This run uses the ASAP7 PDK with modified .lib files. The gates' delay, capacitance and power values were changed, so the results differ from those of the original ASAP7. The other PDK files (.lef, .gds, wire RC) are unchanged.

File: src/rtl/alu_multicycle_if.sv
// Request/result bus of the multi-cycle ALU.
// Handshake: a request transfers on a rising clock edge where in_valid and
// in_ready are both 1; a result transfers on a rising edge where out_valid and
// out_ready are both 1. Valid never waits on ready, and once out_valid is 1
// the result fields hold until the transfer edge.
interface alu_multicycle_if #(
   parameter int WIDTH = 4
);
   logic             in_valid;
   logic             in_ready;
   logic [3:0]       opcode;
   logic [WIDTH-1:0] ain;
   logic [WIDTH-1:0] bin;
   logic             out_valid;
   logic             out_ready;
   logic [WIDTH-1:0] out;
   logic [WIDTH-1:0] out_hi;
   logic             carry;
   logic             dbz;
   logic             err;

   // Requester / result consumer side.
   modport master (
      output in_valid, opcode, ain, bin, out_ready,
      input  in_ready, out_valid, out, out_hi, carry, dbz, err
   );

   // ALU side.
   modport slave (
      input  in_valid, opcode, ain, bin, out_ready,
      output in_ready, out_valid, out, out_hi, carry, dbz, err
   );
endinterface

File: src/rtl/alu_multicycle.sv
// Multi-cycle unsigned ALU: add/sub in one working cycle, shift-add multiply
// and restoring divide one bit per cycle. Latency counts the accepting edge as
// edge 1: add/sub/illegal/divide-by-zero report on edge 2, mul/div on edge
// WIDTH+1. Result registers only change when DONE is entered or on reset.
module alu_multicycle #(
   parameter int WIDTH = 4
) (
   input  logic            clock,
   input  logic            reset_n,
   alu_multicycle_if.slave bus,
   output logic [2:0]      o_dbg_state
);
   localparam int CW = $clog2(WIDTH);

   localparam logic [3:0] OP_ADD = 4'b0001;
   localparam logic [3:0] OP_SUB = 4'b0010;
   localparam logic [3:0] OP_MUL = 4'b0011;
   localparam logic [3:0] OP_DIV = 4'b0100;

   typedef enum logic [2:0] {
      S_IDLE  = 3'd0,
      S_ARITH = 3'd1,
      S_MUL   = 3'd2,
      S_DIV   = 3'd3,
      S_DONE  = 3'd4
   } state_t;

   state_t           r_state;
   state_t           w_next_state;

   // Captured request and iterative datapath.
   logic [3:0]       r_op;
   logic [WIDTH-1:0] r_a;
   logic [WIDTH-1:0] r_b;
   logic [WIDTH-1:0] r_hi;   // mul: partial product high half; div: remainder
   logic [WIDTH-1:0] r_lo;   // mul: multiplier/product low half; div: dividend/quotient
   logic [CW-1:0]    r_cnt;

   // Registered result.
   logic [WIDTH-1:0] r_out;
   logic [WIDTH-1:0] r_out_hi;
   logic             r_carry;
   logic             r_dbz;
   logic             r_err;

   logic             w_accept;
   logic             w_last;
   logic [WIDTH:0]   w_mul_sum;
   logic [WIDTH:0]   w_div_shift;
   logic             w_div_ge;
   logic [WIDTH-1:0] w_div_sub;
   logic [WIDTH-1:0] w_step_hi;
   logic [WIDTH-1:0] w_step_lo;
   logic             w_load_res;
   logic [WIDTH-1:0] w_res_lo;
   logic [WIDTH-1:0] w_res_hi;
   logic             w_res_c;
   logic             w_res_d;
   logic             w_res_e;

   assign w_accept    = bus.in_valid && (r_state == S_IDLE);
   assign w_last      = (r_cnt == CW'(WIDTH - 1));

   // Shift-add: add the multiplicand when the current multiplier bit is set.
   assign w_mul_sum   = {1'b0, r_hi} + ({(WIDTH+1){r_lo[0]}} & {1'b0, r_b});
   // Restoring divide: bring in the next dividend bit, subtract if it fits.
   // The low WIDTH bits of the difference are exact whenever it is kept.
   assign w_div_shift = {r_hi, r_lo[WIDTH-1]};
   assign w_div_ge    = (w_div_shift >= {1'b0, r_b});
   assign w_div_sub   = w_div_shift[WIDTH-1:0] - r_b;

   // One iteration step of the multiplier or divider.
   always_comb begin
      w_step_hi = r_hi;
      w_step_lo = r_lo;
      if (r_state == S_MUL) begin
         {w_step_hi, w_step_lo} = {w_mul_sum, r_lo[WIDTH-1:1]};
      end else if (r_state == S_DIV) begin
         w_step_hi = w_div_ge ? w_div_sub : w_div_shift[WIDTH-1:0];
         w_step_lo = {r_lo[WIDTH-2:0], w_div_ge};
      end
   end

   // Next state and the result to latch when DONE is entered.
   always_comb begin
      w_next_state = r_state;
      w_load_res   = 1'b0;
      w_res_lo     = '0;
      w_res_hi     = '0;
      w_res_c      = 1'b0;
      w_res_d      = 1'b0;
      w_res_e      = 1'b0;
      case (r_state)
         S_IDLE: begin
            if (w_accept) begin
               case (bus.opcode)
                  OP_MUL:  w_next_state = S_MUL;
                  OP_DIV:  w_next_state = (bus.bin != '0) ? S_DIV : S_ARITH;
                  default: w_next_state = S_ARITH;
               endcase
            end
         end
         S_ARITH: begin
            w_load_res   = 1'b1;
            w_next_state = S_DONE;
            case (r_op)
               OP_ADD: {w_res_c, w_res_lo} = {1'b0, r_a} + {1'b0, r_b};
               OP_SUB: begin
                  w_res_lo = r_a - r_b;
                  w_res_c  = (r_a < r_b);
               end
               OP_DIV: begin
                  // Only a zero divisor routes a divide through ARITH.
                  w_res_lo = '1;
                  w_res_hi = r_a;
                  w_res_d  = 1'b1;
               end
               default: w_res_e = 1'b1;
            endcase
         end
         S_MUL, S_DIV: begin
            if (w_last) begin
               w_load_res   = 1'b1;
               w_next_state = S_DONE;
               w_res_hi     = w_step_hi;
               w_res_lo     = w_step_lo;
            end
         end
         S_DONE: begin
            if (bus.out_ready) begin
               w_next_state = S_IDLE;
            end
         end
         default: w_next_state = S_IDLE;
      endcase
   end

   // State register.
   always_ff @(posedge clock or negedge reset_n) begin
      if (!reset_n) begin
         r_state <= S_IDLE;
      end else begin
         r_state <= w_next_state;
      end
   end

   // Request capture on acceptance, then one datapath step per MUL/DIV cycle.
   always_ff @(posedge clock or negedge reset_n) begin
      if (!reset_n) begin
         r_op  <= '0;
         r_a   <= '0;
         r_b   <= '0;
         r_hi  <= '0;
         r_lo  <= '0;
         r_cnt <= '0;
      end else if (w_accept) begin
         r_op  <= bus.opcode;
         r_a   <= bus.ain;
         r_b   <= bus.bin;
         r_hi  <= '0;
         r_lo  <= bus.ain;
         r_cnt <= '0;
      end else if ((r_state == S_MUL) || (r_state == S_DIV)) begin
         r_hi  <= w_step_hi;
         r_lo  <= w_step_lo;
         r_cnt <= r_cnt + 1'b1;
      end
   end

   // Result registers, written only on entry to DONE.
   always_ff @(posedge clock or negedge reset_n) begin
      if (!reset_n) begin
         r_out    <= '0;
         r_out_hi <= '0;
         r_carry  <= 1'b0;
         r_dbz    <= 1'b0;
         r_err    <= 1'b0;
      end else if (w_load_res) begin
         r_out    <= w_res_lo;
         r_out_hi <= w_res_hi;
         r_carry  <= w_res_c;
         r_dbz    <= w_res_d;
         r_err    <= w_res_e;
      end
   end

   assign bus.in_ready  = (r_state == S_IDLE);
   assign bus.out_valid = (r_state == S_DONE);
   assign bus.out       = r_out;
   assign bus.out_hi    = r_out_hi;
   assign bus.carry     = r_carry;
   assign bus.dbz       = r_dbz;
   assign bus.err       = r_err;
   assign o_dbg_state   = r_state;
endmodule

File: src/flat_wrapper.sv
// flat-port wrapper written by rule: the top's interface ports become plain ports
module alu_multicycle_flat 
#(
   parameter int WIDTH = 4
)
  (clock, reset_n, o_dbg_state, bus_in_valid, bus_opcode, bus_ain, bus_bin, bus_out_ready, bus_in_ready, bus_out_valid, bus_out, bus_out_hi, bus_carry, bus_dbz, bus_err);
  alu_multicycle_if #(.WIDTH(WIDTH)) bus_i ();
  input  logic clock;
  input  logic reset_n;
  output logic [2:0] o_dbg_state;
  input wire logic [$bits(bus_i.in_valid)-1:0] bus_in_valid;
  input wire logic [$bits(bus_i.opcode)-1:0] bus_opcode;
  input wire logic [$bits(bus_i.ain)-1:0] bus_ain;
  input wire logic [$bits(bus_i.bin)-1:0] bus_bin;
  input wire logic [$bits(bus_i.out_ready)-1:0] bus_out_ready;
  output wire logic [$bits(bus_i.in_ready)-1:0] bus_in_ready;
  output wire logic [$bits(bus_i.out_valid)-1:0] bus_out_valid;
  output wire logic [$bits(bus_i.out)-1:0] bus_out;
  output wire logic [$bits(bus_i.out_hi)-1:0] bus_out_hi;
  output wire logic [$bits(bus_i.carry)-1:0] bus_carry;
  output wire logic [$bits(bus_i.dbz)-1:0] bus_dbz;
  output wire logic [$bits(bus_i.err)-1:0] bus_err;
  assign bus_i.in_valid = bus_in_valid;
  assign bus_i.opcode = bus_opcode;
  assign bus_i.ain = bus_ain;
  assign bus_i.bin = bus_bin;
  assign bus_i.out_ready = bus_out_ready;
  assign bus_in_ready = bus_i.in_ready;
  assign bus_out_valid = bus_i.out_valid;
  assign bus_out = bus_i.out;
  assign bus_out_hi = bus_i.out_hi;
  assign bus_carry = bus_i.carry;
  assign bus_dbz = bus_i.dbz;
  assign bus_err = bus_i.err;
  alu_multicycle #(.WIDTH(WIDTH)) u_core (.clock(clock), .reset_n(reset_n), .bus(bus_i), .o_dbg_state(o_dbg_state));
endmodule
File: config.mk
export PLATFORM = asap7
export DESIGN_NAME = alu_multicycle_flat
export DESIGN_NICKNAME = d
export VERILOG_FILES = /design/src/rtl/alu_multicycle_if.sv /design/src/rtl/alu_multicycle.sv /design/src/flat_wrapper.sv
export SDC_FILE = /design/constraint.sdc
export NUM_CORES = 1
export LEC_CHECK = 0
export BUFFER_PORTS_ARGS = -buffer_cell BUFx4_ASAP7_75t_R
export CAP_MARGIN = 20
export CORE_ASPECT_RATIO = 0.75
export CORE_MARGIN = 0.75
export CORE_UTILIZATION = 60
export CORNER = TC
export DETAILED_ROUTE_END_ITERATION = 7
export PLACE_DENSITY = 0.94
export SYNTH_ARGS = -nofsm -noshare
export SYNTH_HDL_FRONTEND = slang
export SYNTH_SLANG_ARGS = --single-unit
export TC_NLDM_LIB_FILES = /design/modified/asap7sc7p5t_AO_RVT_TT_nldm_211120.lib /design/modified/asap7sc7p5t_INVBUF_RVT_TT_nldm_220122.lib /design/modified/asap7sc7p5t_OA_RVT_TT_nldm_211120.lib /design/modified/asap7sc7p5t_SIMPLE_RVT_TT_nldm_211120.lib /design/modified/asap7sc7p5t_SEQ_RVT_TT_nldm_220123.lib
export TNS_END_PERCENT = 100
File: constraint.sdc
# times in ps, capacitances in fF
create_clock -name clock -period 490 [get_ports clock]
set_input_delay 24.5 -clock clock [delete_from_list [all_inputs] [get_ports clock]]
set_output_delay 24.5 -clock clock [all_outputs]
set_load 5 [all_outputs]
File: asap7_excerpts/config.mk
# Excerpt of asap7/config.mk
# A value set with ?= is a default, which the design's own settings replace.
export DONT_USE_CELLS          = *x1p*_ASAP7* *xp*_ASAP7*
export DONT_USE_CELLS          += SDF* ICG*
export PLACE_DENSITY ?= 0.60
export MIN_ROUTING_LAYER       ?= M2
export MIN_CLK_ROUTING_LAYER   ?= M4
export MAX_ROUTING_LAYER       ?= M7
File: asap7_excerpts/tech.lef
# Excerpt of asap7/lef/asap7_tech_1x_201209.lef
LAYER M2
  TYPE ROUTING ;
  DIRECTION HORIZONTAL ;
  WIDTH 0.018 ;
  PITCH 0.045 0.036 ;
END M2
LAYER M3
  TYPE ROUTING ;
  DIRECTION VERTICAL ;
  PITCH 0.036 ;
  WIDTH 0.018 ;
END M3
LAYER M4
  TYPE ROUTING ;
  DIRECTION HORIZONTAL ;
  PITCH 0.048 ;
  WIDTH 0.024 ;
END M4
LAYER M5
  TYPE ROUTING ;
  DIRECTION VERTICAL ;
  PITCH 0.048 ;
  WIDTH 0.024 ;
END M5
LAYER M6
  TYPE ROUTING ;
  DIRECTION HORIZONTAL ;
  PITCH 0.064 ;
  WIDTH 0.032 ;
END M6
LAYER M7
  TYPE ROUTING ;
  DIRECTION VERTICAL ;
  PITCH 0.064 ;
  WIDTH 0.032 ;
  TYPE ROUTING ;
  DIRECTION VERTICAL ;
END M7
# Excerpt of asap7/lef/asap7sc7p5t_28_R_1x_220121a.lef
SITE asap7sc7p5t
  CLASS CORE ;
  SIZE 0.054 BY 0.270 ;
END asap7sc7p5t
File: asap7_excerpts/setRC.tcl
# Excerpt of asap7/setRC.tcl
# kohm/um and fF/um, for estimates until the routed wires are extracted.
set_layer_rc -layer M2 -resistance 4.62311E-02 -capacitance 1.84542E-01
set_layer_rc -layer M3 -resistance 3.63251E-02 -capacitance 1.53955E-01
set_layer_rc -layer M4 -resistance 2.03083E-02 -capacitance 1.89434E-01
set_layer_rc -layer M5 -resistance 1.93005E-02 -capacitance 1.71593E-01
set_layer_rc -layer M6 -resistance 1.18619E-02 -capacitance 1.76146E-01
set_layer_rc -layer M7 -resistance 1.25311E-02 -capacitance 1.47030E-01
set_wire_rc -signal -resistance 3.23151E-02 -capacitance 1.73323E-01
set_wire_rc -clock -resistance 5.13971E-02 -capacitance 1.44549E-01
File: asap7_excerpts/modified/cells.lib
/* modified .lib (not the original values) */
/* Excerpt of the modified library that the flow read. Cells: for some kinds of gate, the type with
   the most instances after synthesis (run 1). Some cells of the worst setup path after layout (run
   1) are included. Delay tables are given for some arcs of that path, cut to the rows and columns
   near its slews and loads. Where several tables fit an arc's edges, the slowest sets its delay;
   tables that set no delay on this path are left out. The other tables are samples, cut to their
   first index points. All files have the units and conditions of the first. Everything else is left
   out. */
/* /design/modified/asap7sc7p5t_AO_RVT_TT_nldm_211120.lib (modified) */
library (asap7sc7p5t_AO_RVT_TT_nldm_211120) {
  delay_model : table_lookup;
  capacitive_load_unit (1,ff);
  leakage_power_unit : "1pW";
  time_unit : "1ps";
  voltage_unit : "1V";
  input_threshold_pct_fall : 50;
  input_threshold_pct_rise : 50;
  nom_voltage : 0.7;
  output_threshold_pct_fall : 50;
  output_threshold_pct_rise : 50;
  slew_lower_threshold_pct_fall : 10;
  slew_lower_threshold_pct_rise : 10;
  slew_upper_threshold_pct_fall : 90;
  slew_upper_threshold_pct_rise : 90;
  lu_table_template (delay_template_7x7_x1) {
    variable_1 : input_net_transition;
    variable_2 : total_output_net_capacitance;
  }
  power_lut_template (power_template_7x7_x1) {
    variable_1 : input_transition_time;
    variable_2 : total_output_net_capacitance;
  }
  cell (AO21x1_ASAP7_75t_R) {
    area : 0.08748;
    leakage_power () {
      value : 110.413;
    }
    pin (Y) {
      direction : output;
      function : "(A1 * A2) + (B)";
      max_capacitance : 46.08;
      internal_power () {
        related_pin : "B";
        when : "(!A1 * !A2)";
        rise_power (power_template_7x7_x1) {
          index_1 ("5, 10, 20");
          index_2 ("0.72, 1.44, 2.88");
          values ( \
            "0.057611, 0.0599218, 0.0618136", \
            "0.0552398, 0.0574201, 0.0593815", \
            "0.0529165, 0.054754, 0.0572291" \
          );
        }
      }
    }
    pin (A1) {
      direction : input;
      capacitance : 0.43926;
    }
    pin (A2) {
      direction : input;
      capacitance : 0.450316;
    }
    pin (B) {
      direction : input;
      capacitance : 0.450882;
    }
  }
  cell (AO221x1_ASAP7_75t_R) {
    area : 0.1458;
    pin (Y) {
      direction : output;
      function : "(A1 * A2) + (B1 * B2) + (C)";
      max_capacitance : 46.08;
      timing () {
        related_pin : "A1";
        timing_sense : positive_unate;
        timing_type : combinational;
        when : "(A2 * !B1 * !B2 * !C)";
        cell_rise (delay_template_7x7_x1) {
          index_1 ("5, 10, 20, 40");
          index_2 ("0.72, 1.44");
          values ( \
            "29.3224, 33.4359", \
            "30.9531, 35.073", \
            "34.5463, 38.6817", \
            "41.6257, 45.7729" \
          );
        }
      }
    }
    pin (A1) {
      direction : input;
      capacitance : 0.372809;
    }
    pin (A2) {
      direction : input;
      capacitance : 0.345709;
    }
    pin (B1) {
      direction : input;
      capacitance : 0.40909;
    }
    pin (B2) {
      direction : input;
      capacitance : 0.383114;
    }
    pin (C) {
      direction : input;
      capacitance : 0.38051;
    }
  }
}
/* /design/modified/asap7sc7p5t_INVBUF_RVT_TT_nldm_220122.lib (modified) */
library (asap7sc7p5t_INVBUF_RVT_TT_nldm_211120) {
  lu_table_template (delay_template_7x7_x1) {
    variable_1 : input_net_transition;
    variable_2 : total_output_net_capacitance;
  }
  cell (BUFx2_ASAP7_75t_R) {
    area : 0.0729;
    leakage_power () {
      value : 94.1339;
    }
    pin (Y) {
      direction : output;
      function : "A";
      max_capacitance : 92.16;
      timing () {
        related_pin : "A";
        timing_sense : positive_unate;
        timing_type : combinational;
        cell_rise (delay_template_7x7_x1) {
          index_1 ("5, 10, 20");
          index_2 ("1.44, 2.88");
          values ( \
            "12.3402, 14.7562", \
            "13.6355, 16.0008", \
            "15.9895, 18.3708" \
          );
        }
      }
    }
    pin (A) {
      direction : input;
      capacitance : 0.507565;
    }
  }
  cell (INVx1_ASAP7_75t_R) {
    area : 0.04374;
    leakage_power () {
      value : 39.3923;
    }
    pin (Y) {
      direction : output;
      function : "!A";
      max_capacitance : 46.08;
    }
    pin (A) {
      direction : input;
      capacitance : 0.595131;
    }
  }
  cell (INVx4_ASAP7_75t_R) {
    area : 0.08748;
    pin (Y) {
      direction : output;
      function : "!A";
      max_capacitance : 184.32;
      timing () {
        related_pin : "A";
        timing_sense : negative_unate;
        timing_type : combinational;
        cell_rise (delay_template_7x7_x1) {
          index_1 ("40, 80");
          index_2 ("2.88, 5.76");
          values ( \
            "16.1612, 21.823", \
            "21.7435, 29.5032" \
          );
        }
      }
    }
    pin (A) {
      direction : input;
      capacitance : 2.24299;
    }
  }
}
/* /design/modified/asap7sc7p5t_OA_RVT_TT_nldm_211120.lib (modified) */
library (asap7sc7p5t_OA_RVT_TT_nldm_211120) {
  lu_table_template (delay_template_7x7_x1) {
    variable_1 : input_net_transition;
    variable_2 : total_output_net_capacitance;
  }
  cell (OA211x2_ASAP7_75t_R) {
    area : 0.11664;
    leakage_power () {
      value : 118.834;
    }
    pin (Y) {
      direction : output;
      function : "(A1 * B * C) + (A2 * B * C)";
      max_capacitance : 92.16;
      timing () {
        related_pin : "A1";
        timing_sense : positive_unate;
        timing_type : combinational;
        cell_rise (delay_template_7x7_x1) {
          index_1 ("5, 10");
          index_2 ("1.44, 2.88, 5.76");
          values ( \
            "18.2344, 21.1364, 25.9814", \
            "19.2111, 22.1166, 26.9559" \
          );
        }
      }
    }
    pin (A1) {
      direction : input;
      capacitance : 0.536901;
    }
    pin (A2) {
      direction : input;
      capacitance : 0.568599;
    }
    pin (B) {
      direction : input;
      capacitance : 0.433193;
    }
    pin (C) {
      direction : input;
      capacitance : 0.444899;
    }
  }
}
/* /design/modified/asap7sc7p5t_SIMPLE_RVT_TT_nldm_211120.lib (modified) */
library (asap7sc7p5t_SIMPLE_RVT_TT_nldm_211120) {
  lu_table_template (delay_template_7x7_x1) {
    variable_1 : input_net_transition;
    variable_2 : total_output_net_capacitance;
  }
  power_lut_template (power_template_7x7_x1) {
    variable_1 : input_transition_time;
    variable_2 : total_output_net_capacitance;
  }
  cell (AND3x1_ASAP7_75t_R) {
    area : 0.08748;
    leakage_power () {
      value : 101.768;
    }
    pin (Y) {
      direction : output;
      function : "(A * B * C)";
      max_capacitance : 46.08;
      timing () {
        related_pin : "A";
        timing_sense : positive_unate;
        timing_type : combinational;
        cell_rise (delay_template_7x7_x1) {
          index_1 ("5, 10, 20");
          index_2 ("0.72, 1.44, 2.88");
          values ( \
            "16.4274, 19.2642, 24.1157", \
            "17.3993, 20.2715, 25.0673", \
            "19.5488, 22.3385, 27.1815" \
          );
        }
      }
      internal_power () {
        related_pin : "C";
        rise_power (power_template_7x7_x1) {
          index_1 ("5, 10");
          index_2 ("0.72, 1.44");
          values ( \
            "0.0903808, 0.0943234", \
            "0.0874087, 0.0911706" \
          );
        }
      }
    }
    pin (A) {
      direction : input;
      capacitance : 0.430521;
    }
    pin (B) {
      direction : input;
      capacitance : 0.403701;
    }
    pin (C) {
      direction : input;
      capacitance : 0.403172;
    }
  }
  cell (FAx1_ASAP7_75t_R) {
    area : 0.20412;
    leakage_power () {
      value : 254.627;
    }
    pin (CON) {
      direction : output;
      function : "(!A * !B) + (!A * !CI) + (!B * !CI)";
      max_capacitance : 46.08;
    }
    pin (SN) {
      direction : output;
      function : "(A * B * !CI) + (A * !B * CI) + (!A * B * CI) + (!A * !B * !CI)";
      max_capacitance : 46.08;
      timing () {
        related_pin : "CON";
        timing_sense : negative_unate;
        timing_type : combinational_fall;
        when : "(A * B * !CI)";
        cell_fall (delay_template_7x7_x1) {
          index_1 ("40, 80, 160");
          index_2 ("0.72, 1.44");
          values ( \
            "21.0296, 26.6508", \
            "27.3945, 35.1305", \
            "35.4314, 45.9538" \
          );
        }
      }
    }
    pin (A) {
      direction : input;
      capacitance : 1.88177;
    }
    pin (B) {
      direction : input;
      capacitance : 2.05661;
    }
    pin (CI) {
      direction : input;
      capacitance : 1.53929;
    }
  }
  cell (NAND2x1_ASAP7_75t_R) {
    area : 0.08748;
    leakage_power () {
      value : 62.9525;
    }
    pin (Y) {
      direction : output;
      function : "(!A) + (!B)";
      max_capacitance : 46.08;
      timing () {
        related_pin : "B";
        timing_sense : negative_unate;
        timing_type : combinational;
        cell_fall (delay_template_7x7_x1) {
          index_1 ("20, 40");
          index_2 ("1.44, 2.88");
          values ( \
            "9.8316, 13.3093", \
            "12.6744, 17.3753" \
          );
        }
      }
    }
    pin (A) {
      direction : input;
      capacitance : 0.910968;
    }
    pin (B) {
      direction : input;
      capacitance : 0.911105;
    }
  }
  cell (NOR2x1_ASAP7_75t_R) {
    area : 0.08748;
    leakage_power () {
      value : 96.8341;
    }
    pin (Y) {
      direction : output;
      function : "(!A * !B)";
      max_capacitance : 46.08;
      timing () {
        related_pin : "A";
        timing_sense : negative_unate;
        timing_type : combinational;
        cell_rise (delay_template_7x7_x1) {
          index_1 ("5, 10");
          index_2 ("0.72, 1.44, 2.88");
          values ( \
            "7.69181, 10.017, 14.5977", \
            "8.93795, 11.2815, 15.886" \
          );
        }
      }
    }
    pin (A) {
      direction : input;
      capacitance : 0.811102;
    }
    pin (B) {
      direction : input;
      capacitance : 0.823916;
    }
  }
  cell (OR3x1_ASAP7_75t_R) {
    area : 0.08748;
    leakage_power () {
      value : 88.9079;
    }
    pin (Y) {
      direction : output;
      function : "(A) + (B) + (C)";
      max_capacitance : 46.08;
      timing () {
        related_pin : "A";
        timing_sense : positive_unate;
        timing_type : combinational;
        cell_rise (delay_template_7x7_x1) {
          index_1 ("5, 10, 20");
          index_2 ("0.72, 1.44");
          values ( \
            "9.44634, 11.6191", \
            "10.6361, 12.8048", \
            "12.6773, 14.8513" \
          );
        }
      }
    }
    pin (A) {
      direction : input;
      capacitance : 0.609254;
    }
    pin (B) {
      direction : input;
      capacitance : 0.569654;
    }
    pin (C) {
      direction : input;
      capacitance : 0.569948;
    }
  }
  cell (TIEHIx1_ASAP7_75t_R) {
    area : 0.04374;
    leakage_power () {
      value : 0.780381;
    }
    pin (H) {
      direction : output;
      function : "1";
    }
  }
  cell (XNOR2x2_ASAP7_75t_R) {
    area : 0.16038;
    leakage_power () {
      value : 179.768;
    }
    pin (Y) {
      direction : output;
      function : "(A * B) + (!A * !B)";
      max_capacitance : 92.16;
      timing () {
        related_pin : "A";
        timing_sense : positive_unate;
        timing_type : combinational;
        when : "B";
        cell_rise (delay_template_7x7_x1) {
          index_1 ("5, 10");
          index_2 ("1.44, 2.88, 5.76");
          values ( \
            "18.0987, 21.1532, 26.3985", \
            "19.053, 22.107, 27.3535" \
          );
        }
      }
    }
    pin (A) {
      direction : input;
      capacitance : 0.953202;
    }
    pin (B) {
      direction : input;
      capacitance : 0.921541;
    }
  }
}
/* /design/modified/asap7sc7p5t_SEQ_RVT_TT_nldm_220123.lib (modified) */
library (asap7sc7p5t_SEQ_RVT_TT_nldm_220123) {
  lu_table_template (delay_template_7x7) {
    variable_1 : input_net_transition;
    variable_2 : total_output_net_capacitance;
  }
  power_lut_template (passive_power_template_7x1) {
    variable_1 : input_transition_time;
  }
  cell (DFFASRHQNx1_ASAP7_75t_R) {
    area : 0.37908;
    leakage_power () {
      value : 277.013;
    }
    pin (QN) {
      direction : output;
      function : "IQN";
      max_capacitance : 46.08;
      timing () {
        related_pin : "CLK";
        timing_sense : non_unate;
        timing_type : rising_edge;
        cell_fall (delay_template_7x7) {
          index_1 ("10, 20, 40");
          index_2 ("5.76, 11.52");
          values ( \
            "78.2558, 98.7943", \
            "81.4508, 101.991", \
            "86.8389, 107.394" \
          );
        }
      }
    }
    pin (CLK) {
      direction : input;
      capacitance : 0.486044;
      internal_power () {
        when : "(!D * !RESETN * !SETN * !QN)";
        rise_power (passive_power_template_7x1) {
          index_1 ("5, 10, 20");
          values ( \
            "0.138847, 0.137336, 0.134799" \
          );
        }
      }
    }
    pin (D) {
      direction : input;
      capacitance : 0.589763;
    }
    pin (RESETN) {
      direction : input;
      capacitance : 0.776779;
    }
    pin (SETN) {
      direction : input;
      capacitance : 1.13342;
    }
    ff (IQN,IQNN) {
      clear : "!SETN";
      clocked_on : "CLK";
      next_state : "!D";
      preset : "!RESETN";
    }
  }
}
(results with the modified .lib)
# The excerpt's cells in the synthesized netlist (run 1)
[synth_cells_by_type] cell="INVx1" count=37 total_area_um2=1.618
[synth_cells_by_type] cell="DFFASRHQNx1" count=36 total_area_um2=13.647
[synth_cells_by_type] cell="AO21x1" count=23 total_area_um2=2.012
[synth_cells_by_type] cell="AND3x1" count=19 total_area_um2=1.662
[synth_cells_by_type] cell="BUFx2" count=15 total_area_um2=1.094
[synth_cells_by_type] cell="NAND2x1" count=12 total_area_um2=1.050
[synth_cells_by_type] cell="AO221x1" count=10 total_area_um2=1.458
[synth_cells_by_type] cell="NOR2x1" count=10 total_area_um2=0.875
[synth_cells_by_type] cell="OA211x2" count=9 total_area_um2=1.050
[synth_cells_by_type] cell="FAx1" count=6 total_area_um2=1.225
[synth_cells_by_type] cell="XNOR2x2" count=6 total_area_um2=0.962
[synth_cells_by_type] cell="OR3x1" count=6 total_area_um2=0.525
[synth_cells_by_type] cell="INVx4" count=2 total_area_um2=0.175
[synth_cells_by_type] cell="TIEHIx1" count=1 total_area_um2=0.044
[synth_cells_by_type] cell="types not in the excerpt (23)" count=80 total_area_um2=9.200
[synth_cells_by_type] cell="total" count=272 total_area_um2=36.596

# Worst setup path after layout (run 1), arc by arc
# Loads are pin plus wire capacitance. Wire resistance can move a delay away from a plain table lookup.
[layout_launch] kind="register -> register" launch_clk_at_ps=36.7
[layout_arcs] cell="DFFASRHQNx1" arc="CLK -> QN" edge_in_out="rise -> fall" wire_delay_in_ps=0.0 input_slew_ps=24.0 load_fF=7.09 cell_delay_ps=87.0
[layout_arcs] cell="INVx4" arc="A -> Y" edge_in_out="fall -> rise" wire_delay_in_ps=0.4 input_slew_ps=63.8 load_fF=2.86 cell_delay_ps=19.4
[layout_arcs] cell="NAND2x1" arc="B -> Y" edge_in_out="rise -> fall" wire_delay_in_ps=0.2 input_slew_ps=22.3 load_fF=1.61 cell_delay_ps=10.6
[layout_arcs] cell="FAx1" arc="CI -> CON" edge_in_out="fall -> rise" wire_delay_in_ps=0.0 input_slew_ps=14.7 load_fF=0.91 cell_delay_ps=26.5
[layout_arcs] cell="INVx1" arc="A -> Y" edge_in_out="rise -> fall" wire_delay_in_ps=0.1 input_slew_ps=51.3 load_fF=1.94 cell_delay_ps=23.8
[layout_arcs] cell="FAx1" arc="CI -> CON" edge_in_out="fall -> rise" wire_delay_in_ps=0.2 input_slew_ps=27.6 load_fF=2.92 cell_delay_ps=49.6
[layout_arcs] cell="FAx1" arc="CON -> SN" edge_in_out="rise -> fall" wire_delay_in_ps=0.0 input_slew_ps=86.3 load_fF=0.65 cell_delay_ps=27.2
[layout_arcs] cell="INVx1" arc="A -> Y" edge_in_out="fall -> rise" wire_delay_in_ps=0.0 input_slew_ps=39.8 load_fF=0.46 cell_delay_ps=15.0
[layout_arcs] cell="AO221x1" arc="A1 -> Y" edge_in_out="rise -> rise" wire_delay_in_ps=0.0 input_slew_ps=16.1 load_fF=0.44 cell_delay_ps=31.5
[layout_arcs] cell="AO221x1" arc="B1 -> Y" edge_in_out="rise -> rise" wire_delay_in_ps=0.0 input_slew_ps=12.5 load_fF=0.63 cell_delay_ps=27.8
[layout_path_end] arrival_time_ps=355.9 t_required_ps=510.6 setup_slack_ps=154.7

(results with the modified .lib)
==> results.json, run 1 <==
{
  "fin_nets": 350,
  "ys_ff_latch": 36,
  "p_leak_nw": 25.55,
  "drt_iter0_drc": 107,
  "tns_ps": 0,
  "cap_violations": 0,
  "dp_hpwl_um": 589.8,
  "synth_compound_area_frac": 0.2542,
  "ys.flop_type": "DFFASRHQNx1",
  "drc": 0,
  "reg2reg_depth": 8,
  "power_density_mw_per_mm2": 11780,
  "total_power_mw": 0.4912,
  "synthAdderAreaFrac": 0.04422,
  "cp.required_ps": 511,
  "vdd_drop_max_uv": 3094,
  "die_area_um2": 86.90,
  "synth_comb_area_leader": "compound AO/OA/AOI/OAI gates",
  "grt.total_usage": 0.1125,
  "n_fill_cell": 315,
  "pin_count": 32,
  "rsz0062_at_grt": "no",
  "drv_slew": 0,
  "final_util": 0.7181,
  "grt_pass1_wl_um": 1216,
  "yosys.area_share.xor_xnor": 0.04422,
  "grt_pass1_vias": 2498,
  "rows": 24,
  "hold_violations": 0,
  "cts_buffers": 5,
  "synthArstFlopShare": 1.000,
  "end_kind": "flop",
  "root_buffer": "BUFx2",
  "synth_area_um2": 36.60,
  "start_util": 0.6300,
  "yosys.area_share.simple": 0.1801,
  "netlist_instances": 272,
  "busiest_layer": "M2",
  "yosysUniqueCellTypes": 37,
  "layout_common_cells": "INVx1, DFFASRHQNx1, TIEHIx1",
  "crit_fanout": 7,
  "crit_arrival_ps": 356,
  "final-setup-viol-count": 0,
  "die_w_um": 10.52,
  "wl_m2_um": 245,
  "io_buffer_count": 31,
  "wl_per_cell_um": 1.971,
  "r2r_slack_ps": 155,
  "seq_area_frac_synth": 0.3729,
  "drive_gt1_frac": 0.3110,
  "slew_headroom": 0.6886,
  "hold_buffers": 3,
  "grt-ovfl-total": 0,
  "syn-mean-instance-area_um2": 0.1345,
  "use_m4": 0.03882,
  "htree_levels": 2,
  "viasPerCell": 7.287,
  "ys_warn_count": 1,
  "firstDrtPassIters": 4,
  "wl_m4_um": 122,
  "final.period_utilization": 0.6843,
  "path_class": "reg2reg",
  "worstReg2RegEnd": "u_core.bus.out[2]",
  "crit_path_start": "u_core.r_b[0]",
  "cts_sinks": 36,
  "clk_latency_ps": 37,
  "hold_path.class": "in2reg",
  "cts_resized": 0,
  "fmax_mhz": 2982,
  "cts_tree": "built",
  "use_m3": 0.2108,
  "crit_end": "u_core.bus.out[2]",
  "start_kind": "flop",
  "use_m2": 0.2732,
  "post-route-min-period_ps": 335.3,
  "crit-reg2reg-launch": "u_core.r_b[0]",
  "placed_cell_area_um2": 40.98,
  "die_h_um": 8.263,
  "syn2layout_area_growth_pct": 13.98,
  "grt_max_degree": 36,
  "worst_pin_slew_ps": 99.65,
  "outcome": "complete, no violations",
  "finalWirelength_um": 741,
  "cts_setup_buffers": 0,
  "design_area_um2": 41.71,
  "n_antenna_cell": 0,
  "skew_ps": 3.515,
  "ant_nets": 0,
  "final_common_cell": "INVx1",
  "clk_pin_slew_ps": 24,
  "core-area_um2": 58.09,
  "place_congestion": 0.5882,
  "cts_max_path_buffers": 2,
  "route.m3.wl_um": 354,
  "num_vias": 2740
}
## layer usage
metal | share of wire | vias to the layer above
M7 | 0 | -
M6 | 0 | 0
M4 | 0.16 | 27
M2 | 0.33 | 1467
M5 | 0.026 | 0
M1 | - | 990
M3 | 0.48 | 256
## synth_stat cells, types with 3 or more instances
master / number / area (um2)
OR2x2: 4 / 0.3499
FAx1: 6 / 1.225
MAJx2: 3 / 0.3937
AND4x1: 3 / 0.3062
OR4x1: 3 / 0.3062
AO22x1: 4 / 0.5249
XNOR2x2: 6 / 0.9623
NAND2x1: 12 / 1.050
AO221x1: 10 / 1.458
INVx3: 3 / 0.2187
AND2x2: 16 / 1.400
OAI22x1: 5 / 0.7290
DFFASRHQNx1: 36 / 13.65
OR3x1: 6 / 0.5249
XOR2x2: 3 / 0.4811
INVx1: 37 / 1.618
BUFx2: 15 / 1.094
OA21x2: 9 / 0.9185
AOI21x1: 6 / 0.6998
AO21x1: 23 / 2.012
OA211x2: 9 / 1.050
OAI21x1: 3 / 0.3499
AO32x1: 4 / 0.4666
BUFx6f: 3 / 0.4374
AND3x1: 19 / 1.662
NOR2x1: 10 / 0.8748
## kinds of logic after synthesis
logic type	count (synthesis)
buffers and inverters	63
other	1
XOR/XNOR	10
AND/OR/NAND/NOR	74
AO/OA/AOI/OAI	79
adder cells (fa/ha/maj)	9
flip-flops	36
## critical path, cell delays in order (launching register included)
cell	delay, ps
DFFASRHQNx1	87
INVx4	19
NAND2x1	11
FAx1	26
INVx1	24
FAx1	77
INVx1	15
AO221x1	32
AO221x1	28
## state kept, by name, summed over array words and instances, names as in the netlist
name / cells
u_core.r_cnt: 2
u_core.r_op: 4
u_core.bus.out_hi: 4
u_core.r_a: 4
u_core.o_dbg_state: 3
u_core.bus.dbz: 1
u_core.r_hi: 4
u_core.bus.out: 4
u_core.bus.carry: 1
u_core.r_lo: 4
u_core.r_b: 4
u_core.bus.err: 1
## final cells by class
class | count | area, um2 | area share
multi-input cells | 172 | 19.13 | 0.4586
inverters | 43 | 2.070 | 0.04963
clock inverters | 1 | 0.07290 | 0.001748
flip-flops and latches | 36 | 13.65 | 0.3272
repair buffers | 34 | 3.383 | 0.08109
clock buffers | 6 | 0.4374 | 0.01049
well taps | 48 | 1.400 | 0.03355
tie cells | 36 | 1.575 | 0.03775
## stage by stage
step / cells / setup slack (ps) / hold slack [ps]
after detailed placement: 366 / 158.0 / 34.39
final: 376 / 154.7 / 4.614
after floorplan: 307 / 174.4 / 4.396
after CTS: 376 / 156.5 / 4.394
after global placement: 366 / 169.9 / 34.35
after global routing: 376 / 138.9 / 2.024
## how the worst min path moves through the flow
stage	start	end	depth (start not counted)
finish	bus_out_ready	u_core.o_dbg_state[2]	3
global placement	reset_n	u_core.r_cnt[0]	1
detailed placement	reset_n	u_core.r_cnt[0]	1
global route	bus_out_ready	u_core.o_dbg_state[2]	3
CTS	bus_out_ready	u_core.o_dbg_state[2]	3
floorplan	reset_n	u_core.bus.carry	0
## power by group
part	switching [mW]	total, mW	internal (mW)
clock	0.0285	0.0407	0.0122
combinational	0.182	0.321	0.139
sequential	0.0599	0.130	0.0697
(Power assumes the default switching activity.)
==> run 2: changes to the inputs <==
--- a/config.mk
+++ b/config.mk
@@ -9,10 +9,10 @@
 export CAP_MARGIN = 20
 export CORE_ASPECT_RATIO = 0.75
 export CORE_MARGIN = 0.75
-export CORE_UTILIZATION = 60
+export CORE_UTILIZATION = 53
 export CORNER = TC
 export DETAILED_ROUTE_END_ITERATION = 7
-export PLACE_DENSITY = 0.94
+export PLACE_DENSITY = 0.89
 export SYNTH_ARGS = -nofsm -noshare
 export SYNTH_HDL_FRONTEND = slang
 export SYNTH_SLANG_ARGS = --single-unit
==> constraint.sdc (replaced) <==
# times in ps, capacitances in fF
create_clock -name clock -period 295 [get_ports clock]
set_input_delay 14.75 -clock clock [delete_from_list [all_inputs] [get_ports clock]]
set_output_delay 14.75 -clock clock [all_outputs]
set_load 5 [all_outputs]
(results with the modified .lib)
==> run 2 against run 1 <==
  * Clock power grew 87%
  * Register-to-register slack lost 160 ps
  * Utilization shrank 6.9 points
  * Critical path depth grew 2
  * Critical endpoint is now u_core.bus.out[3]
  * Non-clock buffer count grew 18
  * Sequential power grew 42%
  * Clock-buffer cell count grew 2
  * The flow now finishes with violations (setup timing)
  * Sequential cell count is the same
==> results.json, run 2 (synthesis results as in run 1) <==
{
  "seqPwrFrac": 0.215,
  "end_kind": "flop",
  "final-setup-viol-count": 1,
  "dp_hpwl_um": 604.4,
  "grt_max_degree": 37,
  "p_int_mw": 0.4059,
  "cts_sinks": 36,
  "skew_ps": 3.684,
  "vdd_drop_max_uv": 5699,
  "power.share.clock": 0.088,
  "violations": "setup timing",
  "num_vias": 2785,
  "core-area_um2": 67.10,
  "reg2reg_depth": 10,
  "start_kind": "flop",
  "crit_arrival_ps": 327,
  "viasPerCell": 6.980,
  "io_buffer_count": 31,
  "power_density_mw_per_mm2": 19810,
  "wl_per_cell_um": 1.890,
  "fmax_mhz": 3384,
  "grt_pass1_wl_um": 1245,
  "drt_iter0_drc": 92,
  "ant_nets": 0,
  "root_buffer": "BUFx2",
  "r2r_slack_ps": -0.5,
  "slew_headroom": 0.5985,
  "grt.total_usage": 0.1012,
  "syn2layout_area_growth_pct": 18.92,
  "worstReg2RegEnd": "u_core.bus.out[3]",
  "outcome": "complete, but fails checks",
  "cp.required_ps": 327,
  "cts_buffers": 5,
  "die_w_um": 11.10,
  "p_leak_nw": 27.15,
  "grt_pass1_vias": 2644,
  "place_congestion": 0.6100,
  "pin_count": 32,
  "cts_tree": "built",
  "hold_path.class": "in2reg",
  "p_comb_frac": 0.697,
  "die_area_um2": 96.48,
  "rsz0062_at_grt": "yes",
  "die_h_um": 8.696,
  "rows": 26,
  "layout_common_cells": "DFFASRHQNx1, TIEHIx1, INVx1",
  "htree_levels": 2,
  "n_fill_cell": 346,
  "tns_ps": -0.4970,
  "drv_slew": 0,
  "crit-reg2reg-launch": "u_core.r_b[0]",
  "path_class": "reg2reg",
  "n_antenna_cell": 0,
  "final.period_utilization": 1.002,
  "fin_nets": 368,
  "cts_max_path_buffers": 2,
  "crit_fanout": 3,
  "start_util": 0.5454,
  "clk_pin_slew_ps": 26,
  "hold_violations": 0,
  "crit_end": "u_core.bus.out[3]",
  "worst_pin_slew_ps": 128.5,
  "post-route-min-period_ps": 295.5,
  "drive_gt1_frac": 0.3545,
  "firstDrtPassIters": 4,
  "worst_slack_ps": -0.4970,
  "clk_latency_ps": 38,
  "power.share.switching": 0.5292,
  "detailedPlace.worstSlack_ps": -8.769,
  "drc": 0,
  "finalWirelength_um": 754,
  "cap_violations": 0,
  "p_sw_mw": 0.4562,
  "grt-ovfl-total": 0,
  "crit_path_start": "u_core.r_b[0]"
}
## run 2: area by class of cell
cell class,count,area (um2),share of cell area
tap,52,1.516,0.03484
inverter,43,2.100,0.04824
timing repair buffer,52,4.928,0.1132
tie,36,1.575,0.03618
clock buffer,8,0.6269,0.01441
multi-input combinational,172,19.13,0.4395
sequential,36,13.65,0.3136
## run 2: critical path, cell delays in order, from the launching register on
cell and delay, ps:
DFFASRHQNx1 71, BUFx3 21, OR2x2 17, FAx1 22, INVx1 20, FAx1 29, BUFx3 21, INVx2 6
AO221x1 30, AO21x1 22, AO221x1 31
## run 2: worst min path at each step
stage             startpoint               end  slack [ps]  depth (start not counted)
3_5_place_dp         reset_n    u_core.bus.dbz          24                          1
3_3_place_gp         reset_n    u_core.bus.dbz          25                          1
4_1_cts        bus_opcode[3]    u_core.r_op[3]         0.3                          2
6_report          bus_ain[1]     u_core.r_a[1]           1                          3
2_1_floorplan        reset_n  u_core.bus.carry          -5                          0
5_1_grt           bus_ain[1]     u_core.r_a[1]        0.01                          3
## run 2: per-stage QoR
stage	power, mW	cells	hold WS [ps]	instance area [um2]	util
CTS	0.8559	396	0.2987	43.27	0.6449
floorplan	0.6719	307	-5.355	38.16	-
global route	0.9049	399	0.01350	43.52	0.6486
detailed placement	0.7710	383	24.04	42.25	0.6297
global placement	0.7593	383	24.55	42.25	0.6297
finish	0.8621	399	1.149	43.52	0.6486
## run 2: repair_timing
| item | 4_1_cts | 5_1_grt |
|---|---|---|
| setup buffers | 2 | 1 |
| hold buffers | 3 | 2 |
| endpoints found under the hold margin | 37 | 2 |
| pin swaps | 2 | 2 |
| endpoints found under the setup margin | 3 | 2 |
| resized for setup | 0 | 1 |
## run 2: power by group through the flow
stage	Sequential, mW	Clock [mW]	Combinational, mW
4_1_cts	0.185	0.0767	0.594
3_5_place_dp	0.187	0	0.584
2_1_floorplan	0.182	0	0.489
6_report	0.185	0.0762	0.601
3_3_place_gp	0.184	0	0.575
5_1_grt	0.190	0.0819	0.632
## run 2: per-layer routing
metal | share of wire | global-route usage | wire length (um) | vias to the layer above
M4 | 0.18 | 0.04395 | 132 | 20
M3 | 0.48 | 0.1977 | 359 | 241
M2 | 0.33 | 0.2325 | 248 | 1495
M6 | 0 | 0 | 0 | 0
M1 | - | - | - | 1029
M7 | 0 | 0 | 0 | -
M5 | 0.019 | 0.01975 | 14 | 0
==> run 3: changes to the inputs <==
--- a/config.mk
+++ b/config.mk
@@ -11,6 +11,7 @@
 export CORE_MARGIN = 0.75
 export CORE_UTILIZATION = 53
 export CORNER = TC
+export CTS_BUF_LIST = BUFx16f_ASAP7_75t_R
 export DETAILED_ROUTE_END_ITERATION = 7
 export PLACE_DENSITY = 0.89
 export SYNTH_ARGS = -nofsm -noshare
(results with the modified .lib)
==> run 3 against run 2 <==
  * The run now ends clean
  * Final area increased by 2.7%
  * Clock skew down 1.7 ps
  * Maximum frequency rose by 3.1%
==> results.json, run 3 (synthesis results as in run 1) <==
{
  "outcome": "complete, no violations",
  "drive_gt1_frac": 0.3487,
  "power_density_mw_per_mm2": 21680,
  "crit_fanout": 4,
  "clk_pin_slew_ps": 7,
  "place_inst": 383,
  "power.share.clock": 0.175,
  "seqPwrFrac": 0.191,
  "syn2layout_area_growth_pct": 22.15,
  "grt-ovfl-total": 0,
  "seqCellArea_um2": 13.65,
  "skew_ps": 1.938,
  "final-setup-viol-count": 0,
  "layout_common_cells": "INVx1, DFFASRHQNx1, TIEHIx1",
  "start_util": 0.5454,
  "cp.required_ps": 316,
  "grt_pass1_vias": 2684,
  "rsz0062_at_grt": "yes",
  "clk_latency_ps": 28,
  "n_antenna_cell": 0,
  "worst_pin_slew_ps": 74.10,
  "place_congestion": 0.6100,
  "vdd_drop_max_uv": 6744,
  "p_sw_mw": 0.4723,
  "root_buffer": "BUFx16f",
  "rows": 26,
  "p_leak_nw": 28.69,
  "cts_tree": "built",
  "num_vias": 2796,
  "n_fill_cell": 328,
  "cts_max_path_buffers": 2,
  "cap_violations": 0,
  "post-route-min-period_ps": 286.6,
  "p_int_mw": 0.4970,
  "dp_hpwl_um": 604.4,
  "fin_nets": 368,
  "hold_path.class": "in2async",
  "final.period_utilization": 0.9715,
  "io_buffer_count": 31,
  "final_common_cell": "INVx1",
  "hold_violations": 0,
  "power.share.switching": 0.4872,
  "tns_ps": 0,
  "multi_input_area_um2": 19.13,
  "drt_iter0_drc": 52,
  "finalWirelength_um": 780,
  "wl_per_cell_um": 1.955,
  "path_class": "reg2reg",
  "crit_arrival_ps": 308,
  "drc": 0,
  "htree_levels": 2,
  "die_area_um2": 96.48,
  "viasPerCell": 7.008,
  "drv_slew": 0,
  "cts_sinks": 36,
  "fmax_mhz": 3489,
  "p_comb_frac": 0.633,
  "ant_nets": 0,
  "core-area_um2": 67.10,
  "die_h_um": 8.696,
  "pin_count": 32,
  "slew_headroom": 0.7684,
  "fin_cells": 399,
  "grt_pass1_wl_um": 1262,
  "start_kind": "flop",
  "grt.total_usage": 0.1029,
  "cts_buffers": 5,
  "reg2reg_depth": 10,
  "firstDrtPassIters": 3,
  "grt_max_degree": 37,
  "die_w_um": 11.10,
  "final_util": 0.6662,
  "end_kind": "flop"
}
## run 3: final timing paths
| kind | end | start | slack, ps |
|---|---|---|---|
| worst max-delay path | u_core.bus.out[3] | u_core.r_a[0] | 8 |
| worst min-delay path | u_core.bus.dbz | reset_n | 5 |
| worst max register to register | u_core.bus.out[3] | u_core.r_a[0] | 8 |
| worst min register to register | u_core.bus.dbz | u_core.bus.dbz | 52 |
| max in group asynchronous | u_core.o_dbg_state[1] | reset_n | 268 |
| min in group clock | u_core.o_dbg_state[2] | bus_out_ready | 8 |
## run 3: metrics by stage
step,hold slack [ps],power [mW],instance area (um2),setup WS (ps)
2_1_floorplan,-5.355,0.6719,38.16,-14.25
3_3_place_gp,24.55,0.7593,42.25,-5.200
3_5_place_dp,24.04,0.7710,42.25,-8.769
4_1_cts,5.922,0.9549,44.34,6.470
5_1_grt,6.400,1.013,44.70,-4.632
6_report,4.620,0.9694,44.70,8.418
## run 3: repair_timing
action,4_1_cts,5_1_grt
setup endpoints to repair,3,2
resized for setup,0,1
hold endpoints to repair,36,0
pin swaps,2,3
setup buffers,3,4
hold buffers,1,0
## run 3: metal layers
layer,wire length (um),share of wire,GRT usage,vias up
M1,-,-,-,1029
M2,264,0.34,0.2341,1531
M3,371,0.48,0.2045,213
M4,127,0.16,0.04102,23
M5,17,0.022,0.02239,0
M6,0,0,0,0
M7,0,0,0,-
## run 3: worst max-delay path, stage by stage (launching register included)
cell and delay (ps):
DFFASRHQNx1 56, BUFx3 19, OR2x2 18, FAx1 26, INVx1 21, FAx1 28
BUFx3 21, INVx2 7, AO221x1 29, AO21x1 23, AO221x1 31
## run 3: final cells by class
class | instances | area share
clock buffer | 5 | 0.03588
clock inverter | 3 | 0.003262
inverter | 43 | 0.04697
multi-input combinational | 172 | 0.4279
sequential | 36 | 0.3053
tap | 52 | 0.03392
tie | 36 | 0.03523
timing repair buffer | 52 | 0.1115
## run 3: power by group through the flow
stage / registers [mW] / logic [mW] / clock network [mW]
2_1_floorplan: 0.182 / 0.489 / 0
3_3_place_gp: 0.184 / 0.575 / 0
3_5_place_dp: 0.187 / 0.584 / 0
4_1_cts: 0.185 / 0.599 / 0.170
5_1_grt: 0.191 / 0.646 / 0.176
6_report: 0.186 / 0.614 / 0.170
